Note: the PDK is modified. The flow below ran on ASAP7 with modified .lib files, in which the cells' delays, pin capacitances and power were randomly rescaled. The results are therefore not those of the original ASAP7. The other PDK files (.lef, .gds, wire RC) are unchanged.

$ cat config.mk
export PLATFORM = asap7
export DESIGN_NAME = fir_coeff_loader_flat
export DESIGN_NICKNAME = d
export VERILOG_FILES = /design/src/rtl/fir_coeff_loader_pkg.sv /design/src/rtl/fir_coeff_loader_if.sv /design/src/rtl/fir_coeff_loader_timeout_counter.sv /design/src/rtl/fir_coeff_loader.sv /design/src/flat_wrapper.sv
export SDC_FILE = /design/constraint.sdc
export NUM_CORES = 1
export LEC_CHECK = 0
export ABC_AREA = 0
export ABC_CLOCK_PERIOD_IN_PS = 1320
export BUFFER_PORTS_ARGS = -buffer_cell BUFx2_ASAP7_75t_R
export CORE_MARGIN = 1
export CORE_UTILIZATION = 30
export CORNER = TC
export DETAILED_ROUTE_END_ITERATION = 8
export PLACE_DENSITY = 0.45
export SLEW_MARGIN = 20
export SYNTH_ARGS = -nofsm -noshare
export SYNTH_HDL_FRONTEND = slang
export SYNTH_SLANG_ARGS = --single-unit
export TC_NLDM_LIB_FILES = /design/modified/asap7sc7p5t_AO_RVT_TT_nldm_211120.lib /design/modified/asap7sc7p5t_INVBUF_RVT_TT_nldm_220122.lib /design/modified/asap7sc7p5t_OA_RVT_TT_nldm_211120.lib /design/modified/asap7sc7p5t_SIMPLE_RVT_TT_nldm_211120.lib /design/modified/asap7sc7p5t_SEQ_RVT_TT_nldm_220123.lib
$ cat constraint.sdc
# times in ps, capacitances in fF
create_clock -name clk -period 1320 [get_ports clk]
set_input_delay 264 -clock clk [delete_from_list [all_inputs] [get_ports clk]]
set_output_delay 264 -clock clk [all_outputs]
set_load 1 [all_outputs]
$ cat src/rtl/fir_coeff_loader_pkg.sv
// Shared types and derived constants for the FIR coefficient loader.
// State encodings match the ones used by fir_interpolator tooling.
package fir_coeff_loader_pkg;

    typedef enum logic [1:0] {
        ST_IDLE  = 2'd0,
        ST_LOAD  = 2'd1,
        ST_CHECK = 2'd2,
        ST_DONE  = 2'd3
    } state_e;

    // Symmetric filter: only the first half of the taps is stored.
    function automatic int unsigned num_coeff(input int unsigned ord);
        return (ord + 1) / 2;
    endfunction

endpackage

$ cat src/rtl/fir_coeff_loader_if.sv
// Framed coefficient stream: valid/ready handshake with a first-beat marker.
interface fir_coeff_loader_if #(
    parameter int unsigned DW = 16
);
    logic          s_valid;
    logic          s_ready;
    logic          s_first;
    logic [DW-1:0] s_data;

    modport master (output s_valid, output s_first, output s_data, input  s_ready);
    modport slave  (input  s_valid, input  s_first, input  s_data, output s_ready);
endinterface

$ cat src/rtl/fir_coeff_loader_timeout_counter.sv
// Idle-cycle counter; expired rises once TIMEOUT-1 idle cycles have elapsed,
// so the consumer aborts on the TIMEOUT-th idle cycle. Sticky until clr.
module fir_coeff_loader_timeout_counter #(
    parameter int unsigned TIMEOUT = 1024
) (
    input  logic clk,
    input  logic rst,
    input  logic clr,
    input  logic en,
    output logic expired
);
    localparam int unsigned CW = (TIMEOUT > 2) ? $clog2(TIMEOUT) : 1;

    logic [CW-1:0] cnt_q;
    logic          expired_q;

    always_ff @(posedge clk) begin
        if (rst || clr) begin
            cnt_q     <= '0;
            expired_q <= 1'b0;
        end else if (en && !expired_q) begin
            cnt_q <= cnt_q + CW'(1);
            if (cnt_q == CW'(TIMEOUT - 2)) begin
                expired_q <= 1'b1;
            end
        end
    end

    assign expired = expired_q;
endmodule

$ cat src/rtl/fir_coeff_loader.sv
// Loads a framed, checksummed coefficient stream into the fir_interpolator
// coefficient port and reports busy/ok/error status.
module fir_coeff_loader
    import fir_coeff_loader_pkg::*;
#(
    parameter int unsigned ORD        = 255,
    parameter int unsigned COEFF_SIZE = 16,
    parameter int unsigned TIMEOUT    = 1024,
    parameter int unsigned AW         = $clog2((ORD + 1) >> 1)
) (
    input  logic                  clk,
    input  logic                  rst,
    fir_coeff_loader_if.slave     s,
    output logic                  c_we,
    output logic [AW-1:0]         c_addr,
    output logic [COEFF_SIZE-1:0] c_in,
    output logic                  busy,
    output logic                  coeff_ok,
    output logic                  load_done,
    output logic                  load_err
);
    localparam int unsigned   NUM_COEFF = num_coeff(ORD);
    localparam logic [AW-1:0] LAST_IDX  = AW'(NUM_COEFF - 1);

    state_e                state_q, state_d;
    logic [AW-1:0]         idx_q, idx_d;
    logic [COEFF_SIZE-1:0] sum_q, sum_d;
    logic                  c_we_q, c_we_d;
    logic [AW-1:0]         c_addr_q, c_addr_d;
    logic [COEFF_SIZE-1:0] c_in_q, c_in_d;
    logic                  busy_q, busy_d;
    logic                  coeff_ok_q, coeff_ok_d;
    logic                  load_done_q, load_done_d;
    logic                  load_err_q, load_err_d;
    logic                  ready_q, ready_d;

    logic                  beat;
    logic                  in_frame;
    logic                  tmo_expired;
    logic                  wr;
    logic [AW-1:0]         wr_idx;
    logic [COEFF_SIZE-1:0] wr_base;

    assign beat     = s.s_valid && ready_q;
    assign in_frame = (state_q == ST_LOAD) || (state_q == ST_CHECK);

    fir_coeff_loader_timeout_counter #(
        .TIMEOUT (TIMEOUT)
    ) u_timeout (
        .clk     (clk),
        .rst     (rst),
        .clr     (beat || !in_frame),
        .en      (in_frame && !beat),
        .expired (tmo_expired)
    );

    always_ff @(posedge clk) begin
        if (rst) begin
            state_q     <= ST_IDLE;
            idx_q       <= '0;
            sum_q       <= '0;
            c_we_q      <= 1'b0;
            c_addr_q    <= '0;
            c_in_q      <= '0;
            busy_q      <= 1'b0;
            coeff_ok_q  <= 1'b0;
            load_done_q <= 1'b0;
            load_err_q  <= 1'b0;
            ready_q     <= 1'b1;
        end else begin
            state_q     <= state_d;
            idx_q       <= idx_d;
            sum_q       <= sum_d;
            c_we_q      <= c_we_d;
            c_addr_q    <= c_addr_d;
            c_in_q      <= c_in_d;
            busy_q      <= busy_d;
            coeff_ok_q  <= coeff_ok_d;
            load_done_q <= load_done_d;
            load_err_q  <= load_err_d;
            ready_q     <= ready_d;
        end
    end

    // Next-state: a beat carrying s_first always (re)starts at coefficient 0.
    always_comb begin
        state_d     = state_q;
        idx_d       = idx_q;
        sum_d       = sum_q;
        c_we_d      = 1'b0;
        c_addr_d    = c_addr_q;
        c_in_d      = c_in_q;
        busy_d      = busy_q;
        coeff_ok_d  = coeff_ok_q;
        load_err_d  = load_err_q;
        load_done_d = 1'b0;
        ready_d     = 1'b1;
        wr          = 1'b0;
        wr_idx      = '0;
        wr_base     = '0;

        case (state_q)
            ST_IDLE: begin
                if (beat && s.s_first) begin
                    busy_d     = 1'b1;
                    coeff_ok_d = 1'b0;
                    load_err_d = 1'b0;
                    wr         = 1'b1;
                end
            end
            ST_LOAD, ST_CHECK: begin
                if (beat && s.s_first) begin
                    load_err_d = 1'b1;
                    wr         = 1'b1;
                end else if (beat && (state_q == ST_LOAD)) begin
                    wr      = 1'b1;
                    wr_idx  = idx_q;
                    wr_base = sum_q;
                end else if (beat) begin
                    if (s.s_data == sum_q) begin
                        coeff_ok_d = 1'b1;
                    end else begin
                        load_err_d = 1'b1;
                    end
                    state_d = ST_DONE;
                end else if (tmo_expired) begin
                    load_err_d = 1'b1;
                    state_d    = ST_DONE;
                end
            end
            ST_DONE: begin
                state_d = ST_IDLE;
            end
            default: begin
                state_d = ST_IDLE;
            end
        endcase

        if (wr) begin
            c_we_d   = 1'b1;
            c_addr_d = wr_idx;
            c_in_d   = s.s_data;
            sum_d    = wr_base + s.s_data;
            if (wr_idx == LAST_IDX) begin
                idx_d   = wr_idx;
                state_d = ST_CHECK;
            end else begin
                idx_d   = wr_idx + AW'(1);
                state_d = ST_LOAD;
            end
        end

        if (state_d == ST_DONE) begin
            busy_d      = 1'b0;
            load_done_d = 1'b1;
            ready_d     = 1'b0;
        end
    end

    assign s.s_ready = ready_q;
    assign c_we      = c_we_q;
    assign c_addr    = c_addr_q;
    assign c_in      = c_in_q;
    assign busy      = busy_q;
    assign coeff_ok  = coeff_ok_q;
    assign load_done = load_done_q;
    assign load_err  = load_err_q;
endmodule
$ cat src/flat_wrapper.sv
// flat-port wrapper written by rule: the top's interface ports become plain ports
module fir_coeff_loader_flat import fir_coeff_loader_pkg::*;
#(
    parameter int unsigned ORD        = 255,
    parameter int unsigned COEFF_SIZE = 16,
    parameter int unsigned TIMEOUT    = 1024,
    parameter int unsigned AW         = $clog2((ORD + 1) >> 1)
)
  (clk, rst, c_we, c_addr, c_in, busy, coeff_ok, load_done, load_err, s_s_valid, s_s_first, s_s_data, s_s_ready);
  fir_coeff_loader_if s_i ();
  input  logic clk;
  input  logic rst;
  output logic c_we;
  output logic [AW-1:0] c_addr;
  output logic [COEFF_SIZE-1:0] c_in;
  output logic busy;
  output logic coeff_ok;
  output logic load_done;
  output logic load_err;
  input wire logic [$bits(s_i.s_valid)-1:0] s_s_valid;
  input wire logic [$bits(s_i.s_first)-1:0] s_s_first;
  input wire logic [$bits(s_i.s_data)-1:0] s_s_data;
  output wire logic [$bits(s_i.s_ready)-1:0] s_s_ready;
  assign s_i.s_valid = s_s_valid;
  assign s_i.s_first = s_s_first;
  assign s_i.s_data = s_s_data;
  assign s_s_ready = s_i.s_ready;
  fir_coeff_loader #(.ORD(ORD), .COEFF_SIZE(COEFF_SIZE), .TIMEOUT(TIMEOUT), .AW(AW)) u_core (.clk(clk), .rst(rst), .s(s_i), .c_we(c_we), .c_addr(c_addr), .c_in(c_in), .busy(busy), .coeff_ok(coeff_ok), .load_done(load_done), .load_err(load_err));
endmodule
$ cat asap7_excerpts/config.mk
# From asap7/config.mk (excerpt)
# A value set with ?= is a default, which the design's own settings replace.
export DONT_USE_CELLS          = *x1p*_ASAP7* *xp*_ASAP7*
export DONT_USE_CELLS          += SDF* ICG*
export MIN_ROUTING_LAYER       ?= M2
export MIN_CLK_ROUTING_LAYER   ?= M4
export MAX_ROUTING_LAYER       ?= M7
$ cat asap7_excerpts/tech.lef
# From asap7/lef/asap7_tech_1x_201209.lef (excerpt)
LAYER M2
  TYPE ROUTING ;
  DIRECTION HORIZONTAL ;
  WIDTH 0.018 ;
  PITCH 0.045 0.036 ;
END M2
LAYER M3
  TYPE ROUTING ;
  DIRECTION VERTICAL ;
  PITCH 0.036 ;
  WIDTH 0.018 ;
END M3
LAYER M4
  TYPE ROUTING ;
  DIRECTION HORIZONTAL ;
  PITCH 0.048 ;
  WIDTH 0.024 ;
END M4
LAYER M5
  TYPE ROUTING ;
  DIRECTION VERTICAL ;
  PITCH 0.048 ;
  WIDTH 0.024 ;
END M5
LAYER M6
  TYPE ROUTING ;
  DIRECTION HORIZONTAL ;
  PITCH 0.064 ;
  WIDTH 0.032 ;
END M6
LAYER M7
  TYPE ROUTING ;
  DIRECTION VERTICAL ;
  PITCH 0.064 ;
  WIDTH 0.032 ;
  TYPE ROUTING ;
  DIRECTION VERTICAL ;
END M7
# From asap7/lef/asap7sc7p5t_28_R_1x_220121a.lef (excerpt)
SITE asap7sc7p5t
  CLASS CORE ;
  SIZE 0.054 BY 0.270 ;
END asap7sc7p5t
$ cat asap7_excerpts/setRC.tcl
# From asap7/setRC.tcl (excerpt)
# kohm/um and fF/um, for estimates until the routed wires are extracted.
set_layer_rc -layer M2 -resistance 4.62311E-02 -capacitance 1.84542E-01
set_layer_rc -layer M3 -resistance 3.63251E-02 -capacitance 1.53955E-01
set_layer_rc -layer M4 -resistance 2.03083E-02 -capacitance 1.89434E-01
set_layer_rc -layer M5 -resistance 1.93005E-02 -capacitance 1.71593E-01
set_layer_rc -layer M6 -resistance 1.18619E-02 -capacitance 1.76146E-01
set_layer_rc -layer M7 -resistance 1.25311E-02 -capacitance 1.47030E-01
set_wire_rc -signal -resistance 3.23151E-02 -capacitance 1.73323E-01
set_wire_rc -clock -resistance 5.13971E-02 -capacitance 1.44549E-01
$ cat asap7_excerpts/modified/cells.lib
/* modified .lib: these are not the original PDK's values */
/* An excerpt, not the whole library; the values are the modified ones that the flow read. It holds,
   for a selection of cell families, the type with the most instances after synthesis of the first
   run. It also covers part of the worst setup path after synthesis of the first run. Some of that
   path's arcs have their delay table, with only the index points near the path's slews and loads.
   Of an arc's conditions, only those that set its delay on the path are kept. The other tables are
   samples, cut to their first index points. Units and nominal conditions, the same in each file,
   are given once. Everything else is left out. */
/* /design/modified/asap7sc7p5t_AO_RVT_TT_nldm_211120.lib (modified) */
library (asap7sc7p5t_AO_RVT_TT_nldm_211120) {
  delay_model : table_lookup;
  capacitive_load_unit (1,ff);
  leakage_power_unit : "1pW";
  time_unit : "1ps";
  voltage_unit : "1V";
  nom_voltage : 0.7;
  lu_table_template (delay_template_7x7_x1) {
    variable_1 : input_net_transition;
    variable_2 : total_output_net_capacitance;
  }
  power_lut_template (power_template_7x7_x1) {
    variable_1 : input_transition_time;
    variable_2 : total_output_net_capacitance;
  }
  cell (AO21x1_ASAP7_75t_R) {
    area : 0.08748;
    leakage_power () {
      value : 103.133;
    }
    pin (Y) {
      direction : output;
      function : "(A1 * A2) + (B)";
      internal_power () {
        related_pin : "B";
        when : "(!A1 * !A2)";
        rise_power (power_template_7x7_x1) {
          index_1 ("5, 10");
          index_2 ("0.72, 1.44, 2.88");
          values ( \
            "0.120276, 0.1251, 0.12905", \
            "0.115325, 0.119877, 0.123972" \
          );
        }
      }
    }
    pin (A1) {
      direction : input;
      capacitance : 0.783995;
    }
    pin (A2) {
      direction : input;
      capacitance : 0.803728;
    }
    pin (B) {
      direction : input;
      capacitance : 0.804739;
    }
  }
  cell (AO32x1_ASAP7_75t_R) {
    area : 0.11664;
    pin (Y) {
      direction : output;
      function : "(A1 * A2 * A3) + (B1 * B2)";
      timing () {
        related_pin : "A2";
        timing_sense : positive_unate;
        timing_type : combinational;
        when : "(A1 * A3 * B1 * !B2)";
        cell_rise (delay_template_7x7_x1) {
          index_1 ("20, 40, 80");
          index_2 ("0.72, 1.44, 2.88");
          values ( \
            "31.9362, 36.5189, 44.44", \
            "37.0037, 41.6784, 49.6739", \
            "44.3679, 49.0926, 57.2468" \
          );
        }
      }
    }
    pin (A1) {
      direction : input;
      capacitance : 0.708383;
    }
    pin (A2) {
      direction : input;
      capacitance : 0.58779;
    }
    pin (A3) {
      direction : input;
      capacitance : 0.656111;
    }
    pin (B1) {
      direction : input;
      capacitance : 0.624702;
    }
    pin (B2) {
      direction : input;
      capacitance : 0.565598;
    }
  }
}
/* /design/modified/asap7sc7p5t_INVBUF_RVT_TT_nldm_220122.lib (modified) */
library (asap7sc7p5t_INVBUF_RVT_TT_nldm_211120) {
  lu_table_template (delay_template_7x7_x1) {
    variable_1 : input_net_transition;
    variable_2 : total_output_net_capacitance;
  }
  cell (BUFx2_ASAP7_75t_R) {
    area : 0.0729;
    leakage_power () {
      value : 121.419;
    }
    pin (Y) {
      direction : output;
      function : "A";
    }
    pin (A) {
      direction : input;
      capacitance : 0.630449;
    }
  }
  cell (BUFx3_ASAP7_75t_R) {
    area : 0.08748;
    pin (Y) {
      direction : output;
      function : "A";
      timing () {
        related_pin : "A";
        timing_sense : positive_unate;
        timing_type : combinational;
        cell_rise (delay_template_7x7_x1) {
          index_1 ("20, 40, 80");
          index_2 ("5.76, 11.52");
          values ( \
            "31.5444, 40.6706", \
            "37.8255, 47.0668", \
            "46.283, 55.5314" \
          );
        }
      }
    }
    pin (A) {
      direction : input;
      capacitance : 0.742916;
    }
  }
  cell (INVx1_ASAP7_75t_R) {
    area : 0.04374;
    leakage_power () {
      value : 71.6223;
    }
    pin (Y) {
      direction : output;
      function : "!A";
      timing () {
        related_pin : "A";
        timing_sense : negative_unate;
        timing_type : combinational;
        cell_rise (delay_template_7x7_x1) {
          index_1 ("5, 10");
          index_2 ("1.44, 2.88");
          values ( \
            "8.16824, 12.9277", \
            "9.6412, 14.3697" \
          );
        }
      }
    }
    pin (A) {
      direction : input;
      capacitance : 0.818305;
    }
  }
}
/* /design/modified/asap7sc7p5t_OA_RVT_TT_nldm_211120.lib (modified) */
library (asap7sc7p5t_OA_RVT_TT_nldm_211120) {
  lu_table_template (delay_template_7x7_x1) {
    variable_1 : input_net_transition;
    variable_2 : total_output_net_capacitance;
  }
  cell (OA211x2_ASAP7_75t_R) {
    area : 0.11664;
    leakage_power () {
      value : 160.03;
    }
    pin (Y) {
      direction : output;
      function : "(A1 * B * C) + (A2 * B * C)";
    }
    pin (A1) {
      direction : input;
      capacitance : 0.58571;
    }
    pin (A2) {
      direction : input;
      capacitance : 0.62029;
    }
    pin (B) {
      direction : input;
      capacitance : 0.472574;
    }
    pin (C) {
      direction : input;
      capacitance : 0.485345;
    }
  }
  cell (OAI21x1_ASAP7_75t_R) {
    area : 0.11664;
    pin (Y) {
      direction : output;
      function : "(!A1 * !A2) + (!B)";
      timing () {
        related_pin : "B";
        timing_sense : negative_unate;
        timing_type : combinational;
        when : "(!A1 * A2)";
        cell_rise (delay_template_7x7_x1) {
          index_1 ("10, 20");
          index_2 ("1.44, 2.88");
          values ( \
            "8.30283, 10.9271", \
            "11.0488, 14.2995" \
          );
        }
      }
    }
    pin (A1) {
      direction : input;
      capacitance : 1.33488;
    }
    pin (A2) {
      direction : input;
      capacitance : 1.143;
    }
    pin (B) {
      direction : input;
      capacitance : 1.50083;
    }
  }
}
/* /design/modified/asap7sc7p5t_SIMPLE_RVT_TT_nldm_211120.lib (modified) */
library (asap7sc7p5t_SIMPLE_RVT_TT_nldm_211120) {
  lu_table_template (delay_template_7x7_x1) {
    variable_1 : input_net_transition;
    variable_2 : total_output_net_capacitance;
  }
  power_lut_template (power_template_7x7_x1) {
    variable_1 : input_transition_time;
    variable_2 : total_output_net_capacitance;
  }
  cell (AND2x2_ASAP7_75t_R) {
    area : 0.08748;
    leakage_power () {
      value : 229.173;
    }
    pin (Y) {
      direction : output;
      function : "(A * B)";
      internal_power () {
        related_pin : "B";
        rise_power (power_template_7x7_x1) {
          index_1 ("5, 10");
          index_2 ("1.44, 2.88");
          values ( \
            "0.187354, 0.195836", \
            "0.183735, 0.192124" \
          );
        }
      }
    }
    pin (A) {
      direction : input;
      capacitance : 0.536492;
    }
    pin (B) {
      direction : input;
      capacitance : 0.584217;
    }
  }
  cell (AND5x2_ASAP7_75t_R) {
    area : 0.2916;
    pin (Y) {
      direction : output;
      function : "(A * B * C * D * E)";
      timing () {
        related_pin : "E";
        timing_sense : positive_unate;
        timing_type : combinational;
        cell_rise (delay_template_7x7_x1) {
          index_1 ("10, 20, 40");
          index_2 ("5.76, 11.52");
          values ( \
            "58.9478, 74.1725", \
            "61.1422, 76.3679", \
            "64.6499, 79.8665" \
          );
        }
      }
    }
    pin (A) {
      direction : input;
      capacitance : 1.10713;
    }
    pin (B) {
      direction : input;
      capacitance : 1.05336;
    }
    pin (C) {
      direction : input;
      capacitance : 1.08538;
    }
    pin (D) {
      direction : input;
      capacitance : 1.05186;
    }
    pin (E) {
      direction : input;
      capacitance : 1.03778;
    }
  }
  cell (FAx1_ASAP7_75t_R) {
    area : 0.20412;
    pin (CON) {
      direction : output;
      function : "(!A * !B) + (!A * !CI) + (!B * !CI)";
      timing () {
        related_pin : "CI";
        timing_sense : negative_unate;
        timing_type : combinational;
        when : "(A * !B)";
        cell_fall (delay_template_7x7_x1) {
          index_1 ("5, 10, 20");
          index_2 ("0.72, 1.44, 2.88, 5.76");
          values ( \
            "19.763, 25.747, 37.4916, 60.8073", \
            "22.0934, 28.0949, 39.8497, 63.1586", \
            "26.4394, 32.4787, 44.3661, 67.5378" \
          );
        }
      }
    }
    pin (SN) {
      direction : output;
      function : "(A * B * !CI) + (A * !B * CI) + (!A * B * CI) + (!A * !B * !CI)";
    }
    pin (A) {
      direction : input;
      capacitance : 2.17408;
    }
    pin (B) {
      direction : input;
      capacitance : 2.37608;
    }
    pin (CI) {
      direction : input;
      capacitance : 1.77841;
    }
  }
  cell (MAJx2_ASAP7_75t_R) {
    area : 0.13122;
    leakage_power () {
      value : 171.078;
    }
    pin (Y) {
      direction : output;
      function : "(A * B) + (A * C) + (B * C)";
    }
    pin (A) {
      direction : input;
      capacitance : 0.711165;
    }
    pin (B) {
      direction : input;
      capacitance : 1.34197;
    }
    pin (C) {
      direction : input;
      capacitance : 1.14122;
    }
  }
  cell (NAND2x1_ASAP7_75t_R) {
    area : 0.08748;
    leakage_power () {
      value : 74.8131;
    }
    pin (Y) {
      direction : output;
      function : "(!A) + (!B)";
      timing () {
        related_pin : "A";
        timing_sense : negative_unate;
        timing_type : combinational;
        cell_rise (delay_template_7x7_x1) {
          index_1 ("5, 10");
          index_2 ("0.72, 1.44, 2.88");
          values ( \
            "11.8299, 15.2091, 21.8", \
            "13.7854, 17.2756, 23.8445" \
          );
        }
      }
    }
    pin (A) {
      direction : input;
      capacitance : 1.11891;
    }
    pin (B) {
      direction : input;
      capacitance : 1.11907;
    }
  }
  cell (NOR2x1_ASAP7_75t_R) {
    area : 0.08748;
    leakage_power () {
      value : 76.3184;
    }
    pin (Y) {
      direction : output;
      function : "(!A * !B)";
      timing () {
        related_pin : "A";
        timing_sense : negative_unate;
        timing_type : combinational;
        cell_rise (delay_template_7x7_x1) {
          index_1 ("5, 10, 20");
          index_2 ("0.72, 1.44, 2.88");
          values ( \
            "9.49606, 12.3667, 18.0219", \
            "11.0345, 13.9278, 19.6124", \
            "13.4771, 16.6966, 22.4117" \
          );
        }
      }
    }
    pin (A) {
      direction : input;
      capacitance : 0.941278;
    }
    pin (B) {
      direction : input;
      capacitance : 0.956149;
    }
  }
  cell (OR2x2_ASAP7_75t_R) {
    area : 0.08748;
    pin (Y) {
      direction : output;
      function : "(A) + (B)";
      timing () {
        related_pin : "B";
        timing_sense : positive_unate;
        timing_type : combinational;
        cell_fall (delay_template_7x7_x1) {
          index_1 ("40, 80, 160");
          index_2 ("1.44, 2.88");
          values ( \
            "49.8992, 55.1129", \
            "62.4825, 67.929", \
            "79.6549, 85.5564" \
          );
        }
      }
    }
    pin (A) {
      direction : input;
      capacitance : 0.486448;
    }
    pin (B) {
      direction : input;
      capacitance : 0.499933;
    }
  }
  cell (OR3x1_ASAP7_75t_R) {
    area : 0.08748;
    leakage_power () {
      value : 139.289;
    }
    pin (Y) {
      direction : output;
      function : "(A) + (B) + (C)";
    }
    pin (A) {
      direction : input;
      capacitance : 0.567849;
    }
    pin (B) {
      direction : input;
      capacitance : 0.53094;
    }
    pin (C) {
      direction : input;
      capacitance : 0.531214;
    }
  }
  cell (XNOR2x1_ASAP7_75t_R) {
    area : 0.17496;
    pin (Y) {
      direction : output;
      function : "(A * B) + (!A * !B)";
      timing () {
        related_pin : "B";
        timing_sense : positive_unate;
        timing_type : combinational;
        when : "A";
        cell_rise (delay_template_7x7_x1) {
          index_1 ("10, 20, 40");
          index_2 ("0.72, 1.44, 2.88");
          values ( \
            "27.4847, 30.2693, 35.0276", \
            "30.5906, 33.3091, 38.0816", \
            "35.5925, 38.4303, 43.3498" \
          );
        }
      }
    }
    pin (A) {
      direction : input;
      capacitance : 1.7323;
    }
    pin (B) {
      direction : input;
      capacitance : 1.72864;
    }
  }
  cell (XOR2x2_ASAP7_75t_R) {
    area : 0.16038;
    leakage_power () {
      value : 363.728;
    }
    pin (Y) {
      direction : output;
      function : "(A * !B) + (!A * B)";
    }
    pin (A) {
      direction : input;
      capacitance : 1.04975;
    }
    pin (B) {
      direction : input;
      capacitance : 1.10812;
    }
  }
}
/* /design/modified/asap7sc7p5t_SEQ_RVT_TT_nldm_220123.lib (modified) */
library (asap7sc7p5t_SEQ_RVT_TT_nldm_220123) {
  lu_table_template (delay_template_7x7) {
    variable_1 : input_net_transition;
    variable_2 : total_output_net_capacitance;
  }
  power_lut_template (passive_power_template_7x1) {
    variable_1 : input_transition_time;
  }
  cell (DFFHQNx1_ASAP7_75t_R) {
    area : 0.2916;
    leakage_power () {
      value : 266.495;
    }
    pin (QN) {
      direction : output;
      function : "IQN";
      timing () {
        related_pin : "CLK";
        timing_sense : non_unate;
        timing_type : rising_edge;
        cell_rise (delay_template_7x7) {
          index_1 ("5, 10, 20");
          index_2 ("0.72, 1.44");
          values ( \
            "62.3578, 68.8388", \
            "64.653, 71.1413", \
            "68.9866, 75.4767" \
          );
        }
      }
    }
    pin (CLK) {
      direction : input;
      capacitance : 0.560188;
      internal_power () {
        when : "(!D * !QN)";
        fall_power (passive_power_template_7x1) {
          index_1 ("5, 10");
          values ( \
            "0.361517, 0.359355" \
          );
        }
      }
    }
    pin (D) {
      direction : input;
      capacitance : 0.65941;
    }
    ff (IQN,IQNN) {
      clocked_on : "CLK";
      next_state : "!D";
    }
  }
}
# results with the modified .lib
# Word level (Yosys, flattened, before mapping)

Index checks and enable logic that the tools add are counted.

$add $sub $neg: 3
Equal/unequal tests: 15
Mux-type cells: 33
Reductions and logical operators: 19

Operator list:

| kind                                                            | number |
|---|---|
| 16-bit two-way mux                                              | 3 |
| 7-bit two-way mux                                               | 4 |
| 16-bit adder                                                    | 1 |
| 16-bit == test                                                  | 1 |
| 1-bit two-way mux                                               | 16 |
| 2-bit two-way mux                                               | 6 |
| 10-bit by 1-bit adder with 10-bit output, second input constant | 1 |
| 10-bit == test, second input constant                           | 1 |
| 7-bit by 1-bit adder with 7-bit output, second input constant   | 1 |
| 7-bit == test, second input constant                            | 1 |
| 2-bit == test, second input constant                            | 3 |
| 2-bit by 1-bit != test with 1-bit output, second input constant | 3 |
| 1-bit case mux with 2 select lines                              | 3 |
| 6-bit AND reduction                                             | 1 |
| 1-bit logical AND                                               | 5 |
| 5-bit AND reduction                                             | 1 |
| 2-bit != test, second input constant                            | 2 |
| 4-bit by 2-bit != test with 1-bit output, second input constant | 1 |
| 4-bit != test, second input constant                            | 1 |
| 2-bit case mux with 2 select lines                              | 1 |
| 2-bit AND reduction                                             | 2 |
| 2-bit OR reduction                                              | 2 |
| 1-bit logical NOT                                               | 3 |
| 1-bit logical OR                                                | 3 |
| other kinds (4)                                                 | 4 |

Flip-flop bits (word level): 65
Input bits: 20
Output and inout bits: 29
Logic and storage cells: 83

# Depth between registers and ports, before layout

Gate-level depths: netlist of the first run.

Depth after elaboration: 10
Gate-level depth with buffers: 18
Gate-level depth less buffers: 13

# Cells and area by module

From an unflattened synthesis of the first run, not the netlist that was laid out.

Cells, all modules: 612
Area total of the unflattened synthesis: 72.040 µm²

Modules (own cells, without submodules):

| module                           | times used | cells each | area an instance (µm²) | seq. area each (µm²) |
|---|---|---|---|---|
| fir_coeff_loader                 | 1          | 563        | 65.041                 | 15.746 |
| fir_coeff_loader_timeout_counter | 1          | 49         | 6.998                  | 3.208 |

# Least setup slack after synthesis of the first run

OpenSTA, ideal clock, no wires.

Kind: in2reg
Start: input port s_s_first
End: register u_core.sum_q[14]
Setup time: 28.0 ps
Arrival time: 922.1 ps
Data required time: 1,292.0 ps
Setup slack: 369.9 ps
Stages: 17
Path buffers: 4
Path through: INVx1 > AND5x2 > BUFx3 > BUFx2 > BUFx2 > BUFx2 > AND2x2 > FAx1 > OR2x2 > MAJx2 > OR3x1 > AND4x1 > OAI21x1 > AO221x2 > AO21x1 > XNOR2x1 > AO32x1

Longest elaborated chain between the ends: 4
Elaborated cells on any way between the ends: 7
Those cells by class: add/sub: 1; mux: 5; reduce/logical: 1

Ends and longest elaborated chain:

| item                 | RTL line                                         | source |
|---|---|---|
| from (decl)          | flat_wrapper.sv:21                               | `input wire logic [$bits(s_i.s_first)-1:0] s_s_first;` |
| 1-bit logical AND *  | fir_coeff_loader.sv:104, fir_coeff_loader.sv:112 |  |
| 16-bit two-way mux   | fir_coeff_loader.sv:112                          | `if (beat && s.s_first) begin` |
| 16-bit two-way mux   | fir_coeff_loader.sv:102                          | `case (state_q)` |
| 16-bit adder         | fir_coeff_loader.sv:143                          | `sum_d = wr_base + s.s_data;` |
| to (signal assigned) | fir_coeff_loader.sv:73                           | `sum_q <= sum_d;` |
| to (decl)            | fir_coeff_loader.sv:27                           | `logic [COEFF_SIZE-1:0] sum_q, sum_d;` |

Every way passes the cells marked *; elsewhere a longest branch is shown, timed or not.
A chain may end at the register's enable or synchronous reset.

# Worst setup path after layout of the first run

Ends and elaborated chain as after synthesis.

# The excerpt's cells in the synthesized netlist of the first run

Cells by type:

| cell type        | number | area (µm²) |
|---|---|---|
| INVx1            | 76     | 3.324 |
| DFFHQNx1         | 65     | 18.954 |
| AO21x1           | 52     | 4.549 |
| AND2x2           | 48     | 4.199 |
| BUFx2            | 42     | 3.062 |
| OR3x1            | 34     | 2.974 |
| OA211x2          | 31     | 3.616 |
| NOR2x1           | 29     | 2.537 |
| NAND2x1          | 27     | 2.362 |
| XOR2x2           | 21     | 3.368 |
| OAI21x1          | 13     | 1.516 |
| OR2x2            | 13     | 1.137 |
| AO32x1           | 8      | 0.933 |
| MAJx2            | 5      | 0.656 |
| BUFx3            | 3      | 0.262 |
| XNOR2x1          | 2      | 0.350 |
| AND5x2           | 1      | 0.292 |
| FAx1             | 1      | 0.204 |
| other types (22) | 148    | 17.773 |
| total            | 619    | 72.069 |

# Worst setup path after synthesis of the first run, arc by arc

OpenSTA, ideal clock, no wires.

Kind: in2reg
Arrival at the input port: 264.0 ps

Arc by arc:

| cell type | timing arc | edge in and out | input transition (ps) | fanout | output load (fF) | cell delay (ps) | arrival at the output (ps) |
|---|---|---|---|---|---|---|---|
| INVx1     | A to Y     | fall to rise    | 0.0                   | 3      | 2.17             | 9.1             | 273.1 |
| AND5x2    | E to Y     | rise to rise    | 17.3                  | 8      | 5.27             | 59.3            | 332.4 |
| BUFx3     | A to Y     | rise to rise    | 38.7                  | 10     | 6.74             | 39.0            | 371.4 |
| BUFx2     | A to Y     | rise to rise    | 28.5                  | 10     | 6.80             | 42.1            | 413.5 |
| BUFx2     | A to Y     | rise to rise    | 39.3                  | 10     | 6.16             | 44.1            | 457.6 |
| BUFx2     | A to Y     | rise to rise    | 36.3                  | 10     | 9.39             | 50.7            | 508.4 |
| AND2x2    | B to Y     | rise to rise    | 52.4                  | 1      | 1.78             | 37.3            | 545.6 |
| FAx1      | CI to CON  | rise to fall    | 16.8                  | 4      | 2.83             | 42.5            | 588.1 |
| OR2x2     | B to Y     | fall to fall    | 70.4                  | 1      | 1.14             | 58.3            | 646.4 |
| MAJx2     | C to Y     | fall to fall    | 18.5                  | 4      | 2.93             | 48.8            | 695.2 |
| OR3x1     | B to Y     | fall to fall    | 24.6                  | 1      | 0.60             | 47.1            | 742.3 |
| AND4x1    | C to Y     | fall to fall    | 16.9                  | 1      | 1.50             | 26.3            | 768.5 |
| OAI21x1   | B to Y     | fall to rise    | 15.7                  | 2      | 1.76             | 10.5            | 779.1 |
| AO221x2   | B2 to Y    | rise to rise    | 22.6                  | 4      | 4.06             | 47.6            | 826.7 |
| AO21x1    | A1 to Y    | rise to rise    | 32.3                  | 1      | 1.72             | 32.3            | 859.0 |
| XNOR2x1   | B to Y     | rise to rise    | 24.7                  | 1      | 0.59             | 31.3            | 890.2 |
| AO32x1    | A2 to Y    | rise to rise    | 21.3                  | 1      | 0.66             | 31.9            | 922.1 |

Arrival time: 922.1 ps
Data required time: 1,292.0 ps
Setup slack: 369.9 ps

# results with the modified .lib
==> results.py, run 1 <==
metrics = {
    "route": {
        "routed-wl-m3_microns": 847,
        "vias": 5576,
        "drtPass1Iterations": 4,
        "routed_wl_microns": 1760,
        "wl_m4_microns": 108,
        "via_per_inst": 7.37,
        "drt-m2-wl_microns": 771,
        "drt_iter0_drc": 146,
        "routedWlPerCell_microns": 2.32,
        "drc_errors": 0,
        "top_layer": "M5",
        "antenna_left": 0,
    },
    "power": {
        "power_w": 0.000124,
        "p_seq_share_pct": 34.9,
        "ir_drop_mv": 0.582,
        "p_int_w": 0.0000737,
        "p_comb_share_pct": 31.1,
        "power_leakage_nw": 78.6,
        "p_clk_share_pct": 34.0,
        "switching_share_pct": 40.5,
        "powerDensity_nw_per_um2": 1600,
        "p_switching_w": 0.0000502,
    },
    "synth": {
        "synth-async-reset-ratio_pct": 0,
        "ys_warn_count": 1,
        "syn_area_sq_um": 72.1,
        "synth_area_leaders": "DFFHQNx1, AO21x1, AND2x2",
        "synth.avg_cell_area_sq_um": 0.116,
        "syn_nets": 640,
        "synth_ff_type": "DFFHQNx1",
        "yosysMostFrequentCell": "INVx1",
        "yosysSeqAreaShare_pct": 26.3,
        "synth_common_cells": "INVx1, DFFHQNx1, AO21x1",
        "synth_cells": 619,
        "synth_top_area_cell": "DFFHQNx1",
        "synth_cell_types": 40,
        "ys_ff_latch": 65,
        "synth_top_area_share_pct": 26.3,
    },
    "floorplanning": {
        "die_y_microns": 17.5,
        "boundaryPins": 49,
        "num_rows": 57,
        "dieArea_sq_um": 306,
        "core_sq_um": 238,
        "start_util_pct": 30.3,
        "die_x_microns": 17.5,
    },
    "placed_design": {
        "placed_cell_area_sq_um": 76.0,
        "gp_congestion": 0.572,
        "hpwl_microns": 1260,
        "port-buffer-count": 48,
    },
    "sta": {
        "max_freq_mhz": 1270,
        "fin_skew_ps": 6.63,
        "hold_viol": 0,
        "final.setup.tns_ps": 0,
        "maxSlewHeadroom_pct": 51.4,
        "drv_slew": 0,
        "worst_slew_pin_slew_ps": 155,
        "setup_viol": 0,
        "rsz0062_at_grt": "false",
        "min_period_ps": 787,
        "min_period_over_period_pct": 59.6,
    },
    "global_route": {
        "grt_max_degree": 43,
        "gr-total-overflow": 0,
        "grt_pass1_wl_microns": 2700,
        "first_global_vias": 5128,
        "grt.total_usage_pct": 6.99,
    },
    "critical_path": {
        "criticalPathCategory": "primary input to flip-flop",
        "crit_arrival_ps": 846,
        "required_ps": 1380,
        "start_kind": "primary input",
        "end_kind": "flip-flop",
        "path_max_fanout": 12,
    },
    "cts": {
        "ctsResizeCount": 0,
        "postCtsSetupRepairBufs": 0,
        "cts_buffer_depth": 2,
        "clock_latency_ps": 80,
        "hold_buffers": 0,
        "htreeDepth": 3,
        "cts_buffers": 9,
        "cts_sinks": 65,
        "cts.reportedPaths.clkPinSlew_ps": 27,
        "cts_tree": "done",
        "cts_root_buffer": "BUFx4",
    },
    "layout": {
        "diodes": 0,
        "post-route-cell-area_sq_um": 77.7,
        "layout-drive-gt1-share_pct": 37.2,
        "utilization_pct": 32.7,
        "syn_to_final_growth_pct": 7.87,
        "nets": 659,
    },
    "worst_hold_path": {
        "hp-class": "flip-flop to flip-flop",
    },
    "job": {
        "drv_cap": 0,
    },
    "status": {
        "status": "finished clean",
    },
}
## metal layers
layer | vias up | global-route usage [%]
M2 | 3146 | 16.6
M7 | - | 0
M3 | 212 | 13.9
M6 | 0 | 0
M1 | 2193 | -
M5 | 0 | 1.51
M4 | 25 | 1.92
## cells in the final DEF, fill, tap and decap left out, types with 5 or more instances in the layout
master,n
AO221x1,8
OR4x1,13
DFFHQNx1,65
XNOR2x2,9
OR3x1,34
BUFx3,6
OA211x2,31
AND5x1,6
NAND2x1,27
OR2x2,13
OAI21x1,13
AND3x1,25
INVx1,76
AO32x1,8
AOI211x1,10
OA21x2,31
AOI21x1,14
AND4x1,8
AO21x1,52
MAJx2,5
AND2x2,48
BUFx4,9
BUFx2,52
XOR2x2,21
NOR2x1,29
## per-stage QoR
step                      hold slack (ps)  worst slack [ps]  instances
final                                84.5               533        757
after global routing                 87.9               524        757
after CTS                            85.4               540        757
after detailed placement             86.0               449        741
after global placement               85.0               459        741
after floorplan                      82.1               370        619
## cells by family (layout without fill, tap and decap cells)
group           Yosys count  after routing  share of synthesized area [%]
fa+ha+maj                 6              6                           1.19
buf+inv                 122            146                           9.39
flops                    65             65                           26.3
simple gates            210            210                           26.7
xor+xnor                 32             32                           7.16
compound gates          184            184                           29.2
## worst max-delay path: stages
cell	delay, ps
BUFx2	23
INVx1	15
AND5x2	76
AND3x1	52
FAx1	59
OR2x2	61
MAJx2	50
OR3x1	53
AND4x1	30
OAI21x1	11
AO221x2	50
AO21x1	33
XNOR2x1	32
AO32x1	33
## final cells by class
class | count | area (sq um)
multi-input cells | 432 | 46.3
clock buffers | 14 | 1.65
inverters | 76 | 3.32
clock inverters | 2 | 0.117
well taps | 114 | 3.32
repair buffers | 54 | 4.02
fillers | 1131 | 160
flip-flops and latches | 65 | 19.0
## state kept, by name (all words and copies together) (netlist names), 2 cells and up
register                flops
u_core.state_q              2
u_core.idx_q                7
u_core.c_in                16
u_core.sum_q               16
u_core.u_timeout.cnt_q     10
u_core.c_addr               7
## final timing paths
check / from / end / slack, ps / cells past startpoint
setup / recovery: s_s_first / u_core.sum_q[14] / 533 / 14
hold / removal: u_core.c_addr[1] / u_core.c_addr[1] / 85 / 2
setup reg to reg: u_core.state_q[0] / u_core.sum_q[14] / 591 / 13
hold reg to reg: u_core.c_addr[1] / u_core.c_addr[1] / 85 / 2
## power by group through the flow
| stage | Sequential [W] | Combinational (W) | Clock (W) |
|---|---|---|---|
| floorplan | 0.0000431 | 0.0000343 | 0 |
| global placement | 0.0000449 | 0.0000385 | 0 |
| detailed placement | 0.0000449 | 0.0000386 | 0 |
| CTS | 0.0000433 | 0.0000387 | 0.0000431 |
| global route | 0.0000436 | 0.0000405 | 0.0000448 |
| finish | 0.0000433 | 0.0000386 | 0.0000421 |
Power figures use the tool's default switching activity.
==> run 2: changes to the inputs <==
Settings changed: ABC_CLOCK_PERIOD_IN_PS 1320 to 640, PLACE_DENSITY 0.45 to 0.47.
Clock period 1320 ps to 640 ps, I/O delays scaled along.
# results with the modified .lib
==> run 2 against run 1 <==
Non-clock buffer count up 38. Count of clock-buffer cells in the layout fell by 3. Worst hold slack worse by 6.6 ps. Utilization rose by 1.6 points. Combinational power increased by 120%. Largest cell class unchanged. Sequential share of layout area shrank 1.1 points. Largest power group is now the clock network. Critical path type is now flip-flop to flip-flop. Die area stayed put.
==> results.py, run 2 (synthesized netlist as in run 1, its figures left out) <==
metrics = {
    "status": {
        "status": "finished clean",
    },
    "worst_hold_path": {
        "min_from": "s_s_data[3]",
        "worstHoldPathCells": 2,
        "hold_end": "u_core.c_in[3]",
        "hp-class": "primary input to flip-flop",
    },
    "route": {
        "drc_errors": 0,
        "wl_m4_microns": 113,
        "drtPass1Iterations": 4,
        "drt_iter0_drc": 157,
        "antenna_left": 0,
        "via_per_inst": 7.17,
        "drt-m2-wl_microns": 737,
        "routed-wl-m3_microns": 869,
        "routed_wl_microns": 1760,
        "vias": 5697,
        "routedWlPerCell_microns": 2.22,
    },
    "floorplanning": {
        "start_util_pct": 30.3,
        "boundaryPins": 49,
        "num_rows": 57,
        "die_x_microns": 17.5,
        "dieArea_sq_um": 306,
        "core_sq_um": 238,
        "die_y_microns": 17.5,
    },
    "layout": {
        "nets": 697,
        "diodes": 0,
        "syn_to_final_growth_pct": 13.1,
        "fillers": 1178,
        "layout-drive-gt1-share_pct": 41.0,
        "layout_common_cells": "INVx1, DFFHQNx1, AO21x1",
        "register_area_sq_um": 19.0,
        "layout_commonest_cell": "INVx1",
        "multi_input_area_sq_um": 46.4,
    },
    "critical_path": {
        "path_cells": "INVx1 > AND5x2 > AND3x2 > FAx1 > OR2x2 > MAJx2 > OR3x1 > AND4x1 > OAI21x1 > AO221x2 > AO21x1 > XNOR2x1 > AO32x1",
        "reg2reg_to": "u_core.sum_q[14]",
        "regToRegStartpoint": "u_core.state_q[0]",
        "r2r_slack_ps": 37,
        "crit_arrival_ps": 664,
        "criticalPathCategory": "flip-flop to flip-flop",
        "path_max_fanout": 5,
        "critical_path.top_delay_family": "simple AND/OR/NAND/NOR gates",
        "end_kind": "flip-flop",
        "r2r_cells": 13,
        "slowest_stage": "DFFHQNx1",
        "worst-path-buf-inv": 1,
        "required_ps": 701,
        "start_kind": "flip-flop",
        "max_stage_delay_ps": 79,
    },
    "placed_design": {
        "hpwl_microns": 1320,
        "port-buffer-count": 48,
        "gp_congestion": 0.545,
    },
    "global_route": {
        "grt.total_usage_pct": 7.03,
        "first_global_vias": 5416,
        "grt_pass1_wl_microns": 2730,
        "grt_max_degree": 34,
        "gr-total-overflow": 0,
    },
    "cts": {
        "ctsResizeCount": 0,
        "cts_root_buffer": "BUFx4",
        "postCtsSetupRepairBufs": 0,
        "hold_buffers": 0,
        "cts_tree": "done",
        "htreeDepth": 3,
        "cts_buffers": 9,
        "clock_latency_ps": 79,
        "cts_buffer_depth": 2,
        "cts.reportedPaths.clkPinSlew_ps": 31,
        "cts_sinks": 65,
    },
    "sta": {
        "rsz0062_at_grt": "false",
        "drv_slew": 0,
        "setup_viol": 0,
        "hold_viol": 0,
        "min_period_ps": 603,
        "maxSlewHeadroom_pct": 42.8,
        "worst_slew_pin_slew_ps": 183,
        "final.setup.tns_ps": 0,
        "fin_skew_ps": 5.17,
        "min_period_over_period_pct": 94.2,
        "max_freq_mhz": 1660,
    },
    "power": {
        "ir_drop_mv": 0.917,
        "power_leakage_nw": 85.8,
        "powerDensity_nw_per_um2": 3240,
        "power_w": 0.000264,
    },
    "job": {
        "drv_cap": 0,
    },
}
-- run 2: through the flow --
step                      cell area (sq um)  setup slack, ps  hold slack (ps)  util (%)  instances
final                                  81.5             37.1             77.9      34.3        795
after global routing                   81.5             15.1             70.2      34.3        795
after CTS                              81.5             37.9             74.4      34.3        795
after detailed placement               79.7            -26.2             84.0      33.5        779
after global placement                 79.7            -20.8             85.3      33.5        779
after floorplan                        72.9            -73.1             82.1         -        619
-- run 2: worst max path at each step --
stage | start | to | slack (ps) | cells past startpoint
floorplan | s_s_first | u_core.sum_q[14] | -73 | 17
global placement | s_s_first | u_core.sum_q[14] | -21 | 14
detailed placement | s_s_first | u_core.sum_q[14] | -26 | 14
CTS | u_core.state_q[0] | u_core.sum_q[14] | 38 | 13
global route | u_core.state_q[0] | u_core.sum_q[14] | 15 | 13
finish | u_core.state_q[0] | u_core.sum_q[14] | 37 | 13
-- run 2: cell type report --
class | instances | area share (%)
multi-input combinational | 432 | 56.9
tap | 114 | 4.08
inverter | 76 | 4.20
timing repair buffer | 92 | 9.23
clock buffer | 11 | 1.81
clock inverter | 5 | 0.483
sequential | 65 | 23.3
-- run 2: power breakdown --
part           leakage (nW)  total [W]  switching, W  internal (W)
Combinational          66.7  0.0000837     0.0000461     0.0000375
Clock                  2.32  0.0000924     0.0000569     0.0000355
Sequential             16.8  0.0000883    0.00000758     0.0000807
-- run 2: per-layer routing --
layer	up-vias	share of wire (%)	global-route usage, %
M1	2269	-	-
M7	-	0	0
M2	3161	42	15.8
M6	0	0	0
M3	229	49	14.4
M4	38	6.4	2.23
M5	0	2.4	1.69
-- run 2: worst reg2reg max path, delay by kind of cell (launching register included) --
| family | cells | stage delay, ps |
|---|---|---|
| DFF | 1 | 79 |
| AOI/OAI and AO/OA | 4 | 131 |
| buffers and inverters | 1 | 30 |
| xor gates and xnor gates | 1 | 33 |
| and+or+nand+nor | 5 | 229 |
| adders and majority gates | 2 | 83 |
